File: config.mk
export PLATFORM = asap7
export DESIGN_NAME = conv_encoder_tx
export DESIGN_NICKNAME = d
export VERILOG_FILES = /design/src/rtl/conv_enc_pkg.sv /design/src/rtl/conv_enc_core.sv /design/src/rtl/conv_encoder_tx.sv
export SDC_FILE = /design/constraint.sdc
export NUM_CORES = 1
export LEC_CHECK = 0
export ABC_AREA = 0
export BUFFER_PORTS_ARGS = -buffer_cell BUFx2_ASAP7_75t_R
export CORE_UTILIZATION = 56
export CORNER = WC
export DETAILED_ROUTE_END_ITERATION = 7
export PLACE_DENSITY = 0.88
export SYNTH_ARGS = -nofsm -noshare
export SYNTH_HDL_FRONTEND = slang
export SYNTH_SLANG_ARGS = --single-unit
File: constraint.sdc
# times in ps, capacitances in fF
create_clock -name clk -period 440 [get_ports clk]
set_input_delay 88 -clock clk [delete_from_list [all_inputs] [get_ports clk]]
set_output_delay 88 -clock clk [all_outputs]
set_load 10 [all_outputs]
File: src/rtl/conv_enc_pkg.sv
// Shared types and defaults for the rate-1/2 framed convolutional encoder.
package conv_enc_pkg;

    typedef enum logic [1:0] {
        IDLE,
        DATA,
        TAIL
    } enc_state_t;

    localparam int         DEF_K         = 3;
    localparam logic [2:0] DEF_G0        = 3'b111;
    localparam logic [2:0] DEF_G1        = 3'b101;
    localparam int         DEF_FRAME_LEN = 16;

    // Widest tap vector parity() accepts; narrower generators are zero-extended by the caller.
    localparam int PAR_W = 8;

    function automatic logic parity(input logic [PAR_W-1:0] g, input logic [PAR_W-1:0] v);
        return ^(g & v);
    endfunction

endpackage

File: src/rtl/conv_enc_core.sv
// Encoder shift register and generator logic; produces the code symbol for the next load.
module conv_enc_core
    import conv_enc_pkg::*;
#(
    parameter int           K  = DEF_K,
    parameter logic [K-1:0] G0 = DEF_G0,
    parameter logic [K-1:0] G1 = DEF_G1
) (
    input  logic       clk,
    input  logic       rst,
    input  logic       shift,
    input  logic       in_bit,
    output logic [1:0] sym
);

    logic [K-2:0] sr_reg;
    logic [K-2:0] sr_next;
    logic [K-1:0] tap;

    // sr_reg[K-2] is the newest bit, sr_reg[0] the oldest.
    assign tap = {in_bit, sr_reg};
    assign sym = {parity(PAR_W'(G0), PAR_W'(tap)), parity(PAR_W'(G1), PAR_W'(tap))};

    generate
        if (K == 2) begin : g_sr_one
            assign sr_next = in_bit;
        end else begin : g_sr_many
            assign sr_next = {in_bit, sr_reg[K-2:1]};
        end
    endgenerate

    always_ff @(posedge clk) begin
        if (rst) begin
            sr_reg <= '0;
        end else if (shift) begin
            sr_reg <= sr_next;
        end
    end

endmodule

File: src/rtl/conv_encoder_tx.sv
// Framed rate-1/2 convolutional encoder with K-1 zero tail symbols and registered valid/ready output.
// Define ERR_INJECT_EN to invert out_sym[0] on symbols loaded while the 4-bit symbol counter is 8 or 9.
module conv_encoder_tx
    import conv_enc_pkg::*;
#(
    parameter int           K         = DEF_K,
    parameter logic [K-1:0] G0        = DEF_G0,
    parameter logic [K-1:0] G1        = DEF_G1,
    parameter int           FRAME_LEN = DEF_FRAME_LEN
) (
    input  logic       clk,
    input  logic       rst,
    input  logic       in_valid,
    output logic       in_ready,
    input  logic       in_bit,
    output logic       out_valid,
    input  logic       out_ready,
    output logic [1:0] out_sym,
    output logic       out_tail,
    output logic       out_last,
    output logic       busy,
    output logic       inj_flag
);

    localparam int              CW       = $clog2(FRAME_LEN + 1);
    localparam int              TW       = (K > 2) ? $clog2(K - 1) : 1;
    localparam logic [CW-1:0]   LAST_BIT = CW'(FRAME_LEN);
    localparam logic [TW-1:0]   LAST_TAIL = TW'(K - 2);

    enc_state_t     state_reg;
    logic [CW-1:0]  bit_cnt_reg;
    logic [TW-1:0]  tail_cnt_reg;

    logic           out_valid_reg;
    logic [1:0]     out_sym_reg;
    logic           out_tail_reg;
    logic           out_last_reg;
    logic           inj_flag_reg;

    logic           ld;
    logic           accept;
    logic           tail_load;
    logic           load;
    logic           enc_in;
    logic           tail_final;
    logic           inj_next;
    logic [1:0]     sym_next;

    // The output register may take a new symbol when empty or draining this cycle.
    assign ld         = !out_valid_reg || out_ready;
    assign in_ready   = ld && ((state_reg == IDLE) || (state_reg == DATA));
    assign accept     = in_valid && in_ready;
    assign tail_load  = ld && (state_reg == TAIL);
    assign load       = accept || tail_load;
    assign enc_in     = accept && in_bit;
    assign tail_final = (tail_cnt_reg == LAST_TAIL);

    conv_enc_core #(
        .K  (K),
        .G0 (G0),
        .G1 (G1)
    ) u_core (
        .clk    (clk),
        .rst    (rst),
        .shift  (load),
        .in_bit (enc_in),
        .sym    (sym_next)
    );

`ifdef ERR_INJECT_EN
    logic [3:0] sym_cnt_reg;

    always_ff @(posedge clk) begin
        if (rst) begin
            sym_cnt_reg <= 4'd0;
        end else if (load) begin
            sym_cnt_reg <= sym_cnt_reg + 4'd1;
        end
    end

    assign inj_next = (sym_cnt_reg == 4'd8) || (sym_cnt_reg == 4'd9);
`else
    assign inj_next = 1'b0;
`endif

    always_ff @(posedge clk) begin
        if (rst) begin
            out_valid_reg <= 1'b0;
            out_sym_reg   <= 2'b00;
            out_tail_reg  <= 1'b0;
            out_last_reg  <= 1'b0;
            inj_flag_reg  <= 1'b0;
        end else if (ld) begin
            out_valid_reg <= load;
            out_sym_reg   <= load ? (sym_next ^ {1'b0, inj_next}) : 2'b00;
            out_tail_reg  <= tail_load;
            out_last_reg  <= tail_load && tail_final;
            inj_flag_reg  <= load && inj_next;
        end
    end

    always_ff @(posedge clk) begin
        if (rst) begin
            state_reg    <= IDLE;
            bit_cnt_reg  <= '0;
            tail_cnt_reg <= '0;
        end else begin
            case (state_reg)
                IDLE: begin
                    if (accept) begin
                        bit_cnt_reg <= CW'(1);
                        state_reg   <= (FRAME_LEN == 1) ? TAIL : DATA;
                    end
                end
                DATA: begin
                    if (accept) begin
                        bit_cnt_reg <= bit_cnt_reg + CW'(1);
                        if ((bit_cnt_reg + CW'(1)) == LAST_BIT) begin
                            state_reg <= TAIL;
                        end
                    end
                end
                TAIL: begin
                    if (tail_load) begin
                        if (tail_final) begin
                            state_reg    <= IDLE;
                            bit_cnt_reg  <= '0;
                            tail_cnt_reg <= '0;
                        end else begin
                            tail_cnt_reg <= tail_cnt_reg + TW'(1);
                        end
                    end
                end
                default: state_reg <= IDLE;
            endcase
        end
    end

    assign out_valid = out_valid_reg;
    assign out_sym   = out_sym_reg;
    assign out_tail  = out_tail_reg;
    assign out_last  = out_last_reg;
    assign inj_flag  = inj_flag_reg;
    assign busy      = (state_reg != IDLE);

endmodule

# Yosys cells after proc, flatten, opt, wreduce, memory -nomap -nowiden
# Cells that the tools add are included.
# Widths: inputs -> output; s select.
totals:
  reg_bits: 15
  out_inout_bits: 8
classes:
  n_addsub: 2
  n_eq_ne: 8
  mux: 13
  reduce_logical: 17
op_table:
  columns: ["cell", "n"]
  rows:
  - ["$mux 5", 4]
  - ["$reduce_xor 8->1", 2]
  - ["$pmux 5 s3", 1]
  - ["$mux 2", 6]
  - ["$reduce_and 5->1", 2]
  - ["$ne 2x2->1 const B", 4]
  - ["$pmux 2 s3", 1]
  - ["$add 5x1->5 const B", 1]
  - ["$eq 5x5->1 const B", 1]
  - ["$logic_and 1x1->1", 5]
  - ["$logic_or 1x1->1", 3]
  - ["$reduce_bool 3->1", 1]
  - ["$eq 2x1->1 const B", 1]
  - ["$eq 2x2->1 const B", 1]
  - ["$logic_not 2->1", 1]
  - ["$ne 2x1->1 const B", 1]
  - ["$reduce_and 2->1", 1]
  - ["$reduce_bool 2->1", 1]
  - ["$add 1x1->1 const B", 1]
  - ["$logic_not 1->1", 1]
  - ["$mux 1", 1]

# Logic depth before layout (Yosys ltp)
# Gate-level depths: netlist (run 1).
depth:
  word_depth: 7
  ltp_mapped: 5
  depth_no_buf: 4

# Hierarchy
# From an unflattened synthesis (run 1), not the netlist that was laid out.
unflattened:
  cells_unflattened: 100
  area_unflattened_um2: 12.262
by_module_without_submodules:
  columns: ["module", "instances", "cells_each", "area_each_um2", "seq_area_each_um2"]
  rows:
  - ["conv_encoder_tx", 1, 88, 10.614, 3.791]
  - ["conv_enc_core", 1, 12, 1.648, 0.583]

# Worst setup path before layout (run 1)
# OpenSTA, ideal clock, no wires.
synth_timing:
  kind: "reg-to-reg"
  startpoint: "reg state_reg[0]"
  endpoint: "reg bit_cnt_reg[3]"
  t_arrival_ps: 314.4
  setup_slack_ps: 117.1
  stages_incl_launch_ff: 6
  path_buffers: 1
  path_cell_list: "DFFHQNx1 -> INVx3 -> OR3x1 -> AO221x1 -> AO32x1 -> BUFx2"
synth_between:
  elab_chain_cells: 6
  elab_cells_between_ends: 14
  classes_between: "6 x eq/ne; 1 x mux; 7 x reduce/logical"
synth_rtl:
  columns: ["item", "line_no", "source"]
  rows:
  - ["start: declaration", "conv_encoder_tx.sv:30", "enc_state_t state_reg;"]
  - ["start signal: assignment", "conv_encoder_tx.sv:112", "state_reg <= (FRAME_LEN == 1) ? TAIL : DATA;"]
  - ["$eq 2x1->1 or $logic_not 2->1 (tied branches)", "conv_encoder_tx.sv:51, conv_encoder_tx.sv:108", null]
  - ["$logic_or 1x1->1", "conv_encoder_tx.sv:51", "assign in_ready = ld && ((state_reg == IDLE) || (state_reg == DATA));"]
  - ["$logic_and 1x1->1", "conv_encoder_tx.sv:51", null]
  - ["$logic_and 1x1->1", "conv_encoder_tx.sv:52", "assign accept = in_valid && in_ready;"]
  - ["$ne 2x2->1 (no source line)", null, null]
  - ["$reduce_and 5->1 (no source line)", null, null]
  - ["end signal: assignment", "conv_encoder_tx.sv:117", "bit_cnt_reg <= bit_cnt_reg + CW'(1);"]
  - ["end: declaration", "conv_encoder_tx.sv:31", "logic [CW-1:0] bit_cnt_reg;"]
# Several ways; a longest one is shown, not always the timed one.
# A chain may end at the register's enable or synchronous reset.

# Final worst setup path (run 1)
layout_timing:
  startpoint: "reg out_valid_reg (netlist: out_valid)"
  endpoint: "out in_ready"
layout_between:
  elab_chain_cells: 3
layout_rtl:
  columns: ["item", "line_no", "source"]
  rows:
  - ["start: declaration", "conv_encoder_tx.sv:34", "logic out_valid_reg;"]
  - ["start signal: assignment", "conv_encoder_tx.sv:94", "out_valid_reg <= load;"]
  - ["$logic_not 1->1", "conv_encoder_tx.sv:50", "assign ld = !out_valid_reg || out_ready;"]
  - ["$logic_or 1x1->1", "conv_encoder_tx.sv:50", null]
  - ["$logic_and 1x1->1", "conv_encoder_tx.sv:51", null]
  - ["end: declaration", "conv_encoder_tx.sv:14", "output logic in_ready,"]
# Every way passes these cells.

==> qor.csv, run 1 <==
stage,metric,value,unit
logic_synthesis,synth-seq-cells,15,
logic_synthesis,ys_seq_area_frac,0.359,
cts,clk_path_buf_depth,2,
global_routing,gr-usage-m2,0.120,
detailed_routing,wl,200,um
floorplanning,coreArea,19.8,sq um
logic_synthesis,syn_avg_cell_area,0.126,sq um
setup_path,crit_start,out_valid$_SDFFE_PP0P_,
cts,root_buffer,BUFx2,
floorplanning,fp.dieW,6.66,um
power_and_ir_drop,p_leak,159,nW
setup_path,worst-path-max-fanout,7,
global_routing,grt_pass1_wl,327,um
timing,slew_headroom,0.536,
floorplanning,ios,13,
outcome,status,completed,
setup_path,reg2reg_depth,4,
global_routing,grt_max_degree,15,
detailed_routing,firstDrtPassIters,2,
logic_synthesis,yosys_warnings,1,
logic_synthesis,syn_nets,102,
finish,largest_reg_flops,5,
global_routing,m3_usage,0.117,
logic_synthesis,synthCells,97,
placement,io_buffer_count,11,
floorplanning,die_h,6.66,um
cts,clkLatencyLatePin,65,ps
global_routing,m4_usage,0.0252,
timing,timing.fmax,2.45,GHz
cts,hold_buffers,0,
timing,hold_viol,0,
setup_path,r2r_setup_slack,82,ps
power_and_ir_drop,switching_share,0.279,
detailed_routing,routedWlPerCell,1.46,um
cts,postCtsSetupRepairBufs,0,
power_and_ir_drop,intPower,49.8,uW
detailed_routing,ant_nets,0,
global_routing,first_global_vias,804,
floorplanning,initial_core_util,0.614,
global_routing,grt-busiest-layer,M2,
finish,fillers,95,
detailed_routing,drc,0,
cts,cts.sinks,15,
power_and_ir_drop,p_sw,19.3,uW
setup_path,start_kind,flop,
finish,antenna_cells,0,
timing,layout_min_cycle_time,408,ps
detailed_routing,via_count,879,
setup_path,crit_chain,OR2x2 -> AND2x2 -> BUFx2,
power_and_ir_drop,p_per_area,5050,mW/mm^2
detailed_routing,vias_per_cell,6.42,
power_and_ir_drop,ir_worst_vdd,1.67,mV
timing,setup_tns,0,ps
timing,rsz0062_at_grt,no,
timing,period_share,0.927,
power_and_ir_drop,clkPwrFrac,0.337,
finish,layout-drive-gt1-share,0.333,
global_routing,global_route.overflow_total,0,
timing,tightest_slew,148,ps
power_and_ir_drop,seqPwrFrac,0.489,
power_and_ir_drop,power,69.3,uW
min_path,hold_class,in -> reg,
logic_synthesis,synth_cell_type_count,28,
setup_path,cp_slowest_stage_delay,102,ps
cts,clk_pin_slew,43,ps
finish,layout.nets,111,
setup_path,timing.rr.end,out_sym[0]$_SDFFE_PP0P_,
setup_path,critPathKind,reg -> out,
cts,htree_num_levels,1,
setup_path,cp.required,352,ps
power_and_ir_drop,pwr-share-comb,0.174,
cts,cts_tree,done,
setup_path,worstPathArrival,320,ps
timing,fin_skew,4.76,ps
logic_synthesis,synth_area,12.2,sq um
timing,whs,54.5,ps
cts,numCtsBuffers,3,
placement,gp_congestion,0.491,
setup_path,timing.rr.start,state_reg[1]$_SDFFE_PP0P_,
logic_synthesis,async_flop_share,0,
timing,drv_slew,0,
cts,cts_resized,0,
setup_path,cp-end-kind,output port,
setup_path,endpoint,in_ready,
floorplanning,rows,16,
detailed_routing,drtIter0Drc,22,
floorplanning,die_area,44.4,sq um
timing,setup_viol,0,
global_routing,track_usage,0.0601,
job,drv_cap,0,
finish,areaGrowthSynthToFinish,12.7,%
logic_synthesis,synth_ff_type,DFFHQNx1,
setup_path,slowest_stage,DFFHQNx1,
placement,dp_hpwl,149,um
worst min path at each step:
stage | slack [ps] | start | end | depth (start not counted)
2_1_floorplan | 95 | bit_cnt_reg[0]$_SDFFE_PP0P_ | bit_cnt_reg[0]$_SDFFE_PP0P_ | 1
3_3_place_gp | 102 | bit_cnt_reg[0]$_SDFFE_PP0P_ | bit_cnt_reg[0]$_SDFFE_PP0P_ | 1
3_5_place_dp | 104 | bit_cnt_reg[0]$_SDFFE_PP0P_ | bit_cnt_reg[0]$_SDFFE_PP0P_ | 1
4_1_cts | 55 | rst | u_core.sr_reg[1]$_SDFFE_PP0P_ | 2
5_1_grt | 55 | rst | u_core.sr_reg[1]$_SDFFE_PP0P_ | 2
6_report | 54 | rst | u_core.sr_reg[1]$_SDFFE_PP0P_ | 2
cell usage in the layout (no fill, tap or decap), types with 4 or more instances in the layout:
cell type and count:
OA21x2 4, AND2x2 5, AO32x1 4, DFFHQNx1 15, AND3x1 6, BUFx2 14, NOR2x1 8, INVx1 13
kinds of logic after synthesis:
logic type	synth area share
XOR/XNOR	0.0263
AO/OA/AOI/OAI	0.283
flip-flops	0.359
AND/OR/NAND/NOR	0.225
buffers and inverters	0.103
other	0.00359
cell usage after synthesis, types with 2 or more instances:
library cell / n / area (sq um)
INVx1: 13 / 0.569
AOI21x1: 3 / 0.350
NAND2x1: 3 / 0.262
AND2x2: 5 / 0.437
DFFHQNx1: 15 / 4.37
BUFx2: 4 / 0.292
OA21x2: 4 / 0.408
OR2x2: 2 / 0.175
AO21x2: 2 / 0.204
OA211x2: 2 / 0.233
OR3x1: 3 / 0.262
AO32x1: 4 / 0.467
BUFx3: 2 / 0.175
OAI21x1: 3 / 0.350
AO221x1: 3 / 0.437
NOR2x1: 8 / 0.700
AOI211x1: 3 / 0.525
AND3x1: 6 / 0.525
XNOR2x2: 2 / 0.321
AO21x1: 2 / 0.175
stage by stage:
| stage | std cells | setup WS, ps | utilization | cell area (sq um) |
|---|---|---|---|---|
| 2_1_floorplan | 97 | 117 | - | 12.2 |
| 3_3_place_gp | 133 | 83.3 | 0.671 | 13.3 |
| 3_5_place_dp | 133 | 77.3 | 0.671 | 13.3 |
| 4_1_cts | 137 | 32.2 | 0.692 | 13.7 |
| 5_1_grt | 137 | 23.9 | 0.692 | 13.7 |
| 6_report | 137 | 32.0 | 0.692 | 13.7 |
power by group through the flow:
stage / clock network (mW) / logic, mW / registers, mW
after global placement: 0 / 0.0119 / 0.0352
after CTS: 0.0237 / 0.0120 / 0.0339
after detailed placement: 0 / 0.0120 / 0.0352
final: 0.0234 / 0.0120 / 0.0339
after global routing: 0.0245 / 0.0125 / 0.0339
after floorplan: 0 / 0.0104 / 0.0351
cell type report:
| class | count | area (sq um) | share of cell area |
|---|---|---|---|
| Clock buffer | 4 | 0.423 | 0.0308 |
| Inverter | 14 | 0.642 | 0.0468 |
| Multi-Input combinational cell | 60 | 6.50 | 0.474 |
| Sequential cell | 15 | 4.37 | 0.319 |
| Tap cell | 32 | 0.933 | 0.0680 |
| Tie cell | 1 | 0.0437 | 0.00319 |
| Timing Repair Buffer | 11 | 0.802 | 0.0584 |
worst max-delay path, delay by kind of cell (launching register included):
family | cells | cell delay [ps]
and+or+nand+nor | 2 | 98
DFF | 1 | 102
buffers and inverters | 1 | 54
metal layers:
metal / wire length, um / part of all wire / up-vias
M4: 23 / 0.12 / 12
M1: - / - / 349
M2: 74 / 0.37 / 456
M7: 0 / 0 / -
M5: 7 / 0.035 / 0
M3: 94 / 0.47 / 62
M6: 0 / 0 / 0
No activity file was read; power rests on OpenSTA's default activity.
==> run 2: changes to the inputs <==
--- a/config.mk
+++ b/config.mk
@@ -10,6 +10,7 @@
 export CORE_UTILIZATION = 56
 export CORNER = WC
 export DETAILED_ROUTE_END_ITERATION = 7
+export GPL_TIMING_DRIVEN = 0
 export PLACE_DENSITY = 0.88
 export SYNTH_ARGS = -nofsm -noshare
 export SYNTH_HDL_FRONTEND = slang
==> run 2 against run 1 <==
Wire length decreased by 6.0%. Sequential share of layout area decreased by 1.4 points. First-iteration DRC count decreased by 23%. Critical path type unchanged. Critical endpoint unchanged. Highest routed layer unchanged.
==> qor.csv, run 2 (synthesis gave the netlist of run 1 again) <==
stage,metric,value,unit,change
outcome,status,completed,,
timing,whs,47.4,ps,-7.04 ps
cts,cts_tree,done,,
timing,period_share,0.936,,+0.00887
detailed_routing,firstDrtPassIters,2,,unchanged
finish,final_cell_mix,"BUFx2, DFFHQNx1, INVx1",,
min_path,hp-start,rst,,
placement,place_inst,139,,+4.5%
cts,clkLatencyLatePin,64,ps,about the same
setup_path,r2r_setup_slack,98,ps,+16 ps
floorplanning,initial_core_util,0.614,,unchanged
cts,clk_path_buf_depth,2,,unchanged
job,drv_cap,0,,unchanged
timing,hold_viol,0,,unchanged
finish,post-route-util,0.723,,+0.0309
setup_path,slowest_stage,DFFHQNx1,,
placement,placed_area,13.8,sq um,+4.1%
placement,place_ws,68.5,ps,-8.77 ps
global_routing,grt_pass1_wl,330,um,+0.92%
detailed_routing,drtIter0Drc,17,,-23%
setup_path,start_kind,flop,,
floorplanning,die_h,6.66,um,unchanged
detailed_routing,wl,188,um,-6.0%
detailed_routing,via_count,861,,-2.0%
timing,tightest_slew,98.8,ps,-49.6 ps
min_path,hold_end,u_core.sr_reg[1]$_SDFFE_PP0P_,,
finish,final_common_cell,BUFx2,,
global_routing,grt_max_degree,11,,-4
floorplanning,die_area,44.4,sq um,unchanged
floorplanning,ios,13,,unchanged
setup_path,cp.required,352,ps,about the same
detailed_routing,drc,0,,unchanged
power_and_ir_drop,power,69.6,uW,+0.36%
finish,areaGrowthSynthToFinish,17.7,%,
setup_path,worstPathArrival,324,ps,+4 ps
placement,io_buffer_count,10,,-1
timing,rsz0062_at_grt,no,,
timing,setup_slack,28.1,ps,-3.90 ps
setup_path,timing.rr.end,bit_cnt_reg[1]$_SDFFE_PP0P_,,
cts,hold_buffers,0,,unchanged
timing,fin_skew,6.20,ps,+1.44 ps
finish,layout-drive-gt1-share,0.375,,+0.0417
setup_path,crit_chain,OR2x2 -> BUFx2 -> AND2x2 -> BUFx2,,
finish,fin_cells,144,,+5.1%
timing,setup_tns,0,ps,unchanged
setup_path,critPathKind,reg -> out,,
detailed_routing,m3_length,88,um,-6.4%
finish,largest_reg_flops,5,,unchanged
timing,drv_slew,0,,unchanged
global_routing,first_global_vias,816,,+1.5%
cts,cts.sinks,15,,unchanged
setup_path,reg2reg_depth,5,,+1
placement,gp_congestion,0.482,,-1.8%
timing,slew_headroom,0.691,,+0.155
setup_path,cp-end-kind,output port,,
floorplanning,fp.dieW,6.66,um,unchanged
finish,layout.nets,118,,+6.3%
timing,timing.fmax,2.43,GHz,-0.95%
timing,layout_min_cycle_time,412,ps,+3.90 ps
floorplanning,rows,16,,unchanged
cts,cts_resized,0,,unchanged
min_path,hold_class,in -> reg,,
placement,dp_hpwl,143,um,-4.3%
finish,antenna_cells,0,,unchanged
detailed_routing,wl_m4,15,um,-35%
global_routing,global_route.overflow_total,0,,unchanged
detailed_routing,ant_nets,0,,unchanged
detailed_routing,wl_m2,76,um,+2.7%
setup_path,worst-path-max-fanout,7,,unchanged
finish,final_area,14.3,sq um,+4.5%
timing,setup_viol,0,,unchanged
cts,root_buffer,BUFx2,,
global_routing,track_usage,0.0582,,-0.00187
cts,postCtsSetupRepairBufs,0,,unchanged
setup_path,cp_slowest_stage_delay,86,ps,-16 ps
floorplanning,coreArea,19.8,sq um,unchanged
cts,clk_pin_slew,44,ps,+2 ps
power_and_ir_drop,ir_worst_vdd,1.68,mV,+0.54%
setup_path,timing.rr.start,state_reg[0]$_SDFFE_PP0P_,,
power_and_ir_drop,p_leak,175,nW,+9.9%
cts,numCtsBuffers,3,,unchanged
cts,htree_num_levels,1,,unchanged
power_and_ir_drop,p_per_area,4850,mW/mm^2,-3.9%
detailed_routing,routedWlPerCell,1.31,um,-11%
min_path,hold_path_depth,2,,unchanged
detailed_routing,vias_per_cell,5.98,,-6.8%
setup_path,crit_path_frequent_cell,BUFx2,,
[run 2: metal layers]
layer / vias up / part of all wire / global-route usage
M3: 38 / 0.47 / 0.111
M5: 0 / 0.037 / 0.0229
M7: - / 0 / 0
M4: 7 / 0.080 / 0.0243
M1: 363 / - / -
M6: 0 / 0 / 0
M2: 453 / 0.40 / 0.128
[run 2: how the worst max path moves through the flow]
stage / start / to / slack [ps]
final: out_valid$_SDFFE_PP0P_ / in_ready / 28
after global routing: out_valid$_SDFFE_PP0P_ / in_ready / 16
after CTS: out_valid$_SDFFE_PP0P_ / in_ready / 7
after detailed placement: out_ready / in_ready / 69
after global placement: out_ready / in_ready / 68
after floorplan: state_reg[0]$_SDFFE_PP0P_ / bit_cnt_reg[3]$_SDFFE_PP0P_ / 117
[run 2: critical path: cells and delay by family (launching register included)]
kind | cells | cell delay, ps
flip-flops | 1 | 86
buffers and inverters | 2 | 95
AND/OR/NAND/NOR | 2 | 77
[run 2: power by group]
part / switching [mW] / total [mW] / internal [mW]
sequential: 0.000999 / 0.0338 / 0.0327
combinational: 0.00792 / 0.0127 / 0.00466
clock: 0.0102 / 0.0231 / 0.0129
total: 0.0191 / 0.0696 / 0.0503
[run 2: cell type report]
| cell class | instances | area (sq um) |
|---|---|---|
| Buffer | 7 | 0.612 |
| Clock buffer | 4 | 0.423 |
| Fill cell | 94 | 5.50 |
| Sequential cell | 15 | 4.37 |
| Inverter | 14 | 0.642 |
| Timing Repair Buffer | 11 | 0.802 |
| Tie cell | 1 | 0.0437 |
| Multi-Input combinational cell | 60 | 6.50 |
| Tap cell | 32 | 0.933 |
==> run 3: changes to the inputs <==
--- a/config.mk
+++ b/config.mk
@@ -5,13 +5,14 @@
 export SDC_FILE = /design/constraint.sdc
 export NUM_CORES = 1
 export LEC_CHECK = 0
-export ABC_AREA = 0
+export ABC_AREA = 1
 export BUFFER_PORTS_ARGS = -buffer_cell BUFx2_ASAP7_75t_R
-export CORE_UTILIZATION = 56
+export CAP_MARGIN = 20
+export CORE_UTILIZATION = 57
 export CORNER = WC
 export DETAILED_ROUTE_END_ITERATION = 7
 export GPL_TIMING_DRIVEN = 0
-export PLACE_DENSITY = 0.88
+export PLACE_DENSITY = 0.89
 export SYNTH_ARGS = -nofsm -noshare
 export SYNTH_HDL_FRONTEND = slang
 export SYNTH_SLANG_ARGS = --single-unit
==> run 3 against run 2 <==
Area after synthesis grew 14%. Largest power group unchanged. Sequential share of layout area down 3.3 points. Wire length increased by 6.4%. Global-route usage is essentially flat. Sequential power increased by 1%. Via count rose by 3.7%. Fmax up 3.0%. Die area rose by 8.3%. Core utilization is 0.19 points lower. Power grew 6.0%. Flip-flop and latch count unchanged. First-iteration DRC count up 140%.
==> qor.csv, run 3 <==
stage,metric,value,unit,change
cts,clkLatencyLatePin,64,ps,about the same
setup_path,crit_chain,OAI21x1 -> INVx4 -> BUFx2,,
setup_path,reg2reg_depth,6,,+1
logic_synthesis,synth_cell_type_count,23,,-18%
setup_path,cp.required,352,ps,about the same
finish,areaGrowthSynthToFinish,16.0,%,
logic_synthesis,ys_top_cells_by_count,"NAND2x1, INVx1, DFFHQNx1",,
min_path,hp-start,rst,,
placement,gp_congestion,0.496,,+3.0%
logic_synthesis,syn_avg_cell_area,0.119,sq um,-5.6%
setup_path,worst-path-max-fanout,3,,-4
logic_synthesis,synth_top_area_cell,DFFHQNx1,,
logic_synthesis,synthCells,117,,+21%
detailed_routing,wl,200,um,+6.4%
floorplanning,ios,13,,unchanged
cts,cts_resized,0,,unchanged
cts,root_buffer,BUFx2,,
setup_path,worstPathArrival,312,ps,-12 ps
floorplanning,coreArea,22.3,sq um,+13%
timing,drv_slew,0,,unchanged
floorplanning,rows,17,,+1
timing,hold_viol,0,,unchanged
detailed_routing,drtIter0Drc,40,,+23
cts,postCtsSetupRepairBufs,0,,unchanged
floorplanning,fp.dieW,6.93,um,+4.1%
timing,layout_min_cycle_time,400,ps,-11.8 ps
finish,fillers,128,,+36%
logic_synthesis,synth_ff_type,DFFHQNx1,,
logic_synthesis,synth_area_leaders,"DFFHQNx1, NAND2x1, AOI21x1",,
floorplanning,die_area,48.1,sq um,+8.3%
setup_path,path_buf_inv,2,,unchanged
logic_synthesis,syn_nets,122,,+20%
setup_path,cp-end-kind,output port,,
setup_path,slowest_stage,DFFHQNx1,,
outcome,status,completed,,
logic_synthesis,ys_seq_area_frac,0.315,,-0.0438
cts,clk_pin_slew,46,ps,about the same
setup_path,critPathKind,reg -> out,,
global_routing,track_usage,0.0582,,about the same
finish,final_cell_mix,"NAND2x1, INVx1, BUFx2",,
global_routing,first_global_vias,886,,+8.6%
timing,fin_skew,5.52,ps,-0.687 ps
logic_synthesis,async_flop_share,0,,unchanged
cts,cts.sinks,15,,unchanged
timing,whs,58.3,ps,+10.9 ps
min_path,hold_end,u_core.sr_reg[0]$_SDFFE_PP0P_,,
finish,largest_reg_flops,5,,unchanged
finish,layout.nets,138,,+17%
setup_path,cp_slowest_stage_delay,109,ps,+23 ps
timing,period_share,0.909,,-0.0269
setup_path,r2r_setup_slack,99,ps,about the same
placement,placed_area,15.7,sq um,+13%
floorplanning,initial_core_util,0.622,,+0.00765
floorplanning,die_h,6.93,um,+4.1%
global_routing,grt_pass1_wl,372,um,+13%
global_routing,global_route.overflow_total,0,,unchanged
power_and_ir_drop,ir_worst_vdd,1.68,mV,about the same
setup_path,start_kind,flop,,
logic_synthesis,yosys_warnings,1,,unchanged
timing,timing.fmax,2.50,GHz,+3.0%
logic_synthesis,synth-seq-cells,15,,unchanged
cts,numCtsBuffers,3,,unchanged
cts,hold_buffers,0,,unchanged
timing,setup_viol,0,,unchanged
timing,rsz0062_at_grt,no,,
finish,antenna_cells,0,,unchanged
global_routing,grt_max_degree,11,,unchanged
setup_path,cp.depth,3,,-1
detailed_routing,routedWlPerCell,1.20,um,-7.7%
logic_synthesis,netlist.area_leader.share,0.315,,-0.0438
placement,place_inst,162,,+17%
placement,dp_hpwl,163,um,+14%
finish,final_area,16.1,sq um,+12%
finish,final_common_cell,NAND2x1,,
min_path,hold_path_depth,3,,+1
power_and_ir_drop,p_per_area,4580,mW/mm^2,-5.5%
detailed_routing,drc,0,,unchanged
finish,fin_cells,166,,+15%
detailed_routing,vias_per_cell,5.38,,-10%
setup_path,critical-path-top-delay-family,flip-flops,,
timing,slew_headroom,0.694,,+0.00273
timing,setup_tns,0,ps,unchanged
cts,cts_tree,done,,
cts,clk_path_buf_depth,2,,unchanged
cts,htree_num_levels,1,,unchanged
finish,layout-drive-gt1-share,0.318,,-0.0568
detailed_routing,ant_nets,0,,unchanged
logic_synthesis,synth_area,13.9,sq um,+14%
job,drv_cap,0,,unchanged
min_path,hold_class,in -> reg,,
detailed_routing,firstDrtPassIters,2,,unchanged
setup_path,timing.rr.end,bit_cnt_reg[2]$_SDFFE_PP0P_,,
detailed_routing,via_count,893,,+3.7%
power_and_ir_drop,p_leak,191,nW,+9.0%
logic_synthesis,synth.most_common_cell,NAND2x1,,
setup_path,timing.rr.start,state_reg[0]$_SDFFE_PP0P_,,
timing,tightest_slew,98.0,ps,-0.872 ps
placement,io_buffer_count,11,,+1
==> run 3: changes by cell type in the layout (fill, tap and decap cells not counted), moves of 3 or more <==
cell / before / now
AND3x1: 6 / 1
AO221x1: 3 / 0
AO32x1: 4 / 0
AOI21x1: 3 / 14
INVx1: 13 / 20
NAND2x1: 3 / 21
NAND2x2: 0 / 3
NOR2x2: 0 / 6
OR3x1: 3 / 0
==> run 3: worst max path at each step <==
stage,startpoint,to
3_5_place_dp,out_ready,out_sym[1]$_SDFFE_PP0P_
4_1_cts,out_valid$_SDFFE_PP0P_,in_ready
6_report,out_valid$_SDFFE_PP0P_,in_ready
3_3_place_gp,out_ready,out_sym[1]$_SDFFE_PP0P_
5_1_grt,out_valid$_SDFFE_PP0P_,in_ready
2_1_floorplan,out_valid$_SDFFE_PP0P_,state_reg[0]$_SDFFE_PP0P_
==> run 3: metal layers <==
layer | wire, um | vias up | GRT usage
M7 | 0 | - | 0
M3 | 94 | 38 | 0.108
M6 | 0 | 0 | 0
M5 | 10 | 0 | 0.0263
M4 | 9 | 10 | 0.0146
M1 | - | 385 | -
M2 | 85 | 460 | 0.136
==> run 3: worst register-to-register path: stages (launching register included) <==
cell	delay, ps
DFFHQNx1	112
INVx1	54
NAND2x1	47
INVx1	36
OA21x2	40
NAND2x1	16
AOI21x1	18
==> run 3: metrics by stage <==
step                setup WS (ps)  utilization  power (mW)
floorplan                    85.7            -      0.0489
CTS                          37.9        0.721      0.0741
finish                       39.9        0.721      0.0737
detailed placement           89.3        0.702      0.0516
global route                 29.0        0.721      0.0760
global placement             95.6        0.702      0.0514
==> run 3: area by class of cell <==
cell class	count	area, sq um	area share
Tap cell	34	0.991	0.0617
Buffer	3	0.292	0.0181
Timing Repair Buffer	11	0.802	0.0499
Sequential cell	15	4.37	0.272
Multi-Input combinational cell	74	7.98	0.496
Tie cell	1	0.0437	0.00272
Clock buffer	4	0.423	0.0263
Inverter	24	1.18	0.0734
==> run 3: kinds of logic (layout without fill, tap and decap cells) <==
group / count (synthesis) / after routing / synth area share
simple gates: 44 / 44 / 0.327
compound gates: 28 / 28 / 0.225
buf+inv: 27 / 42 / 0.106
flops: 15 / 15 / 0.315
xor+xnor: 2 / 2 / 0.0231
other cells: 1 / 1 / 0.00315
==> run 3: where the power goes <==
group | internal (mW) | switching [mW] | total [mW]
Clock | 0.0129 | 0.0106 | 0.0235
Combinational | 0.00507 | 0.0107 | 0.0159
Sequential | 0.0330 | 0.00122 | 0.0343
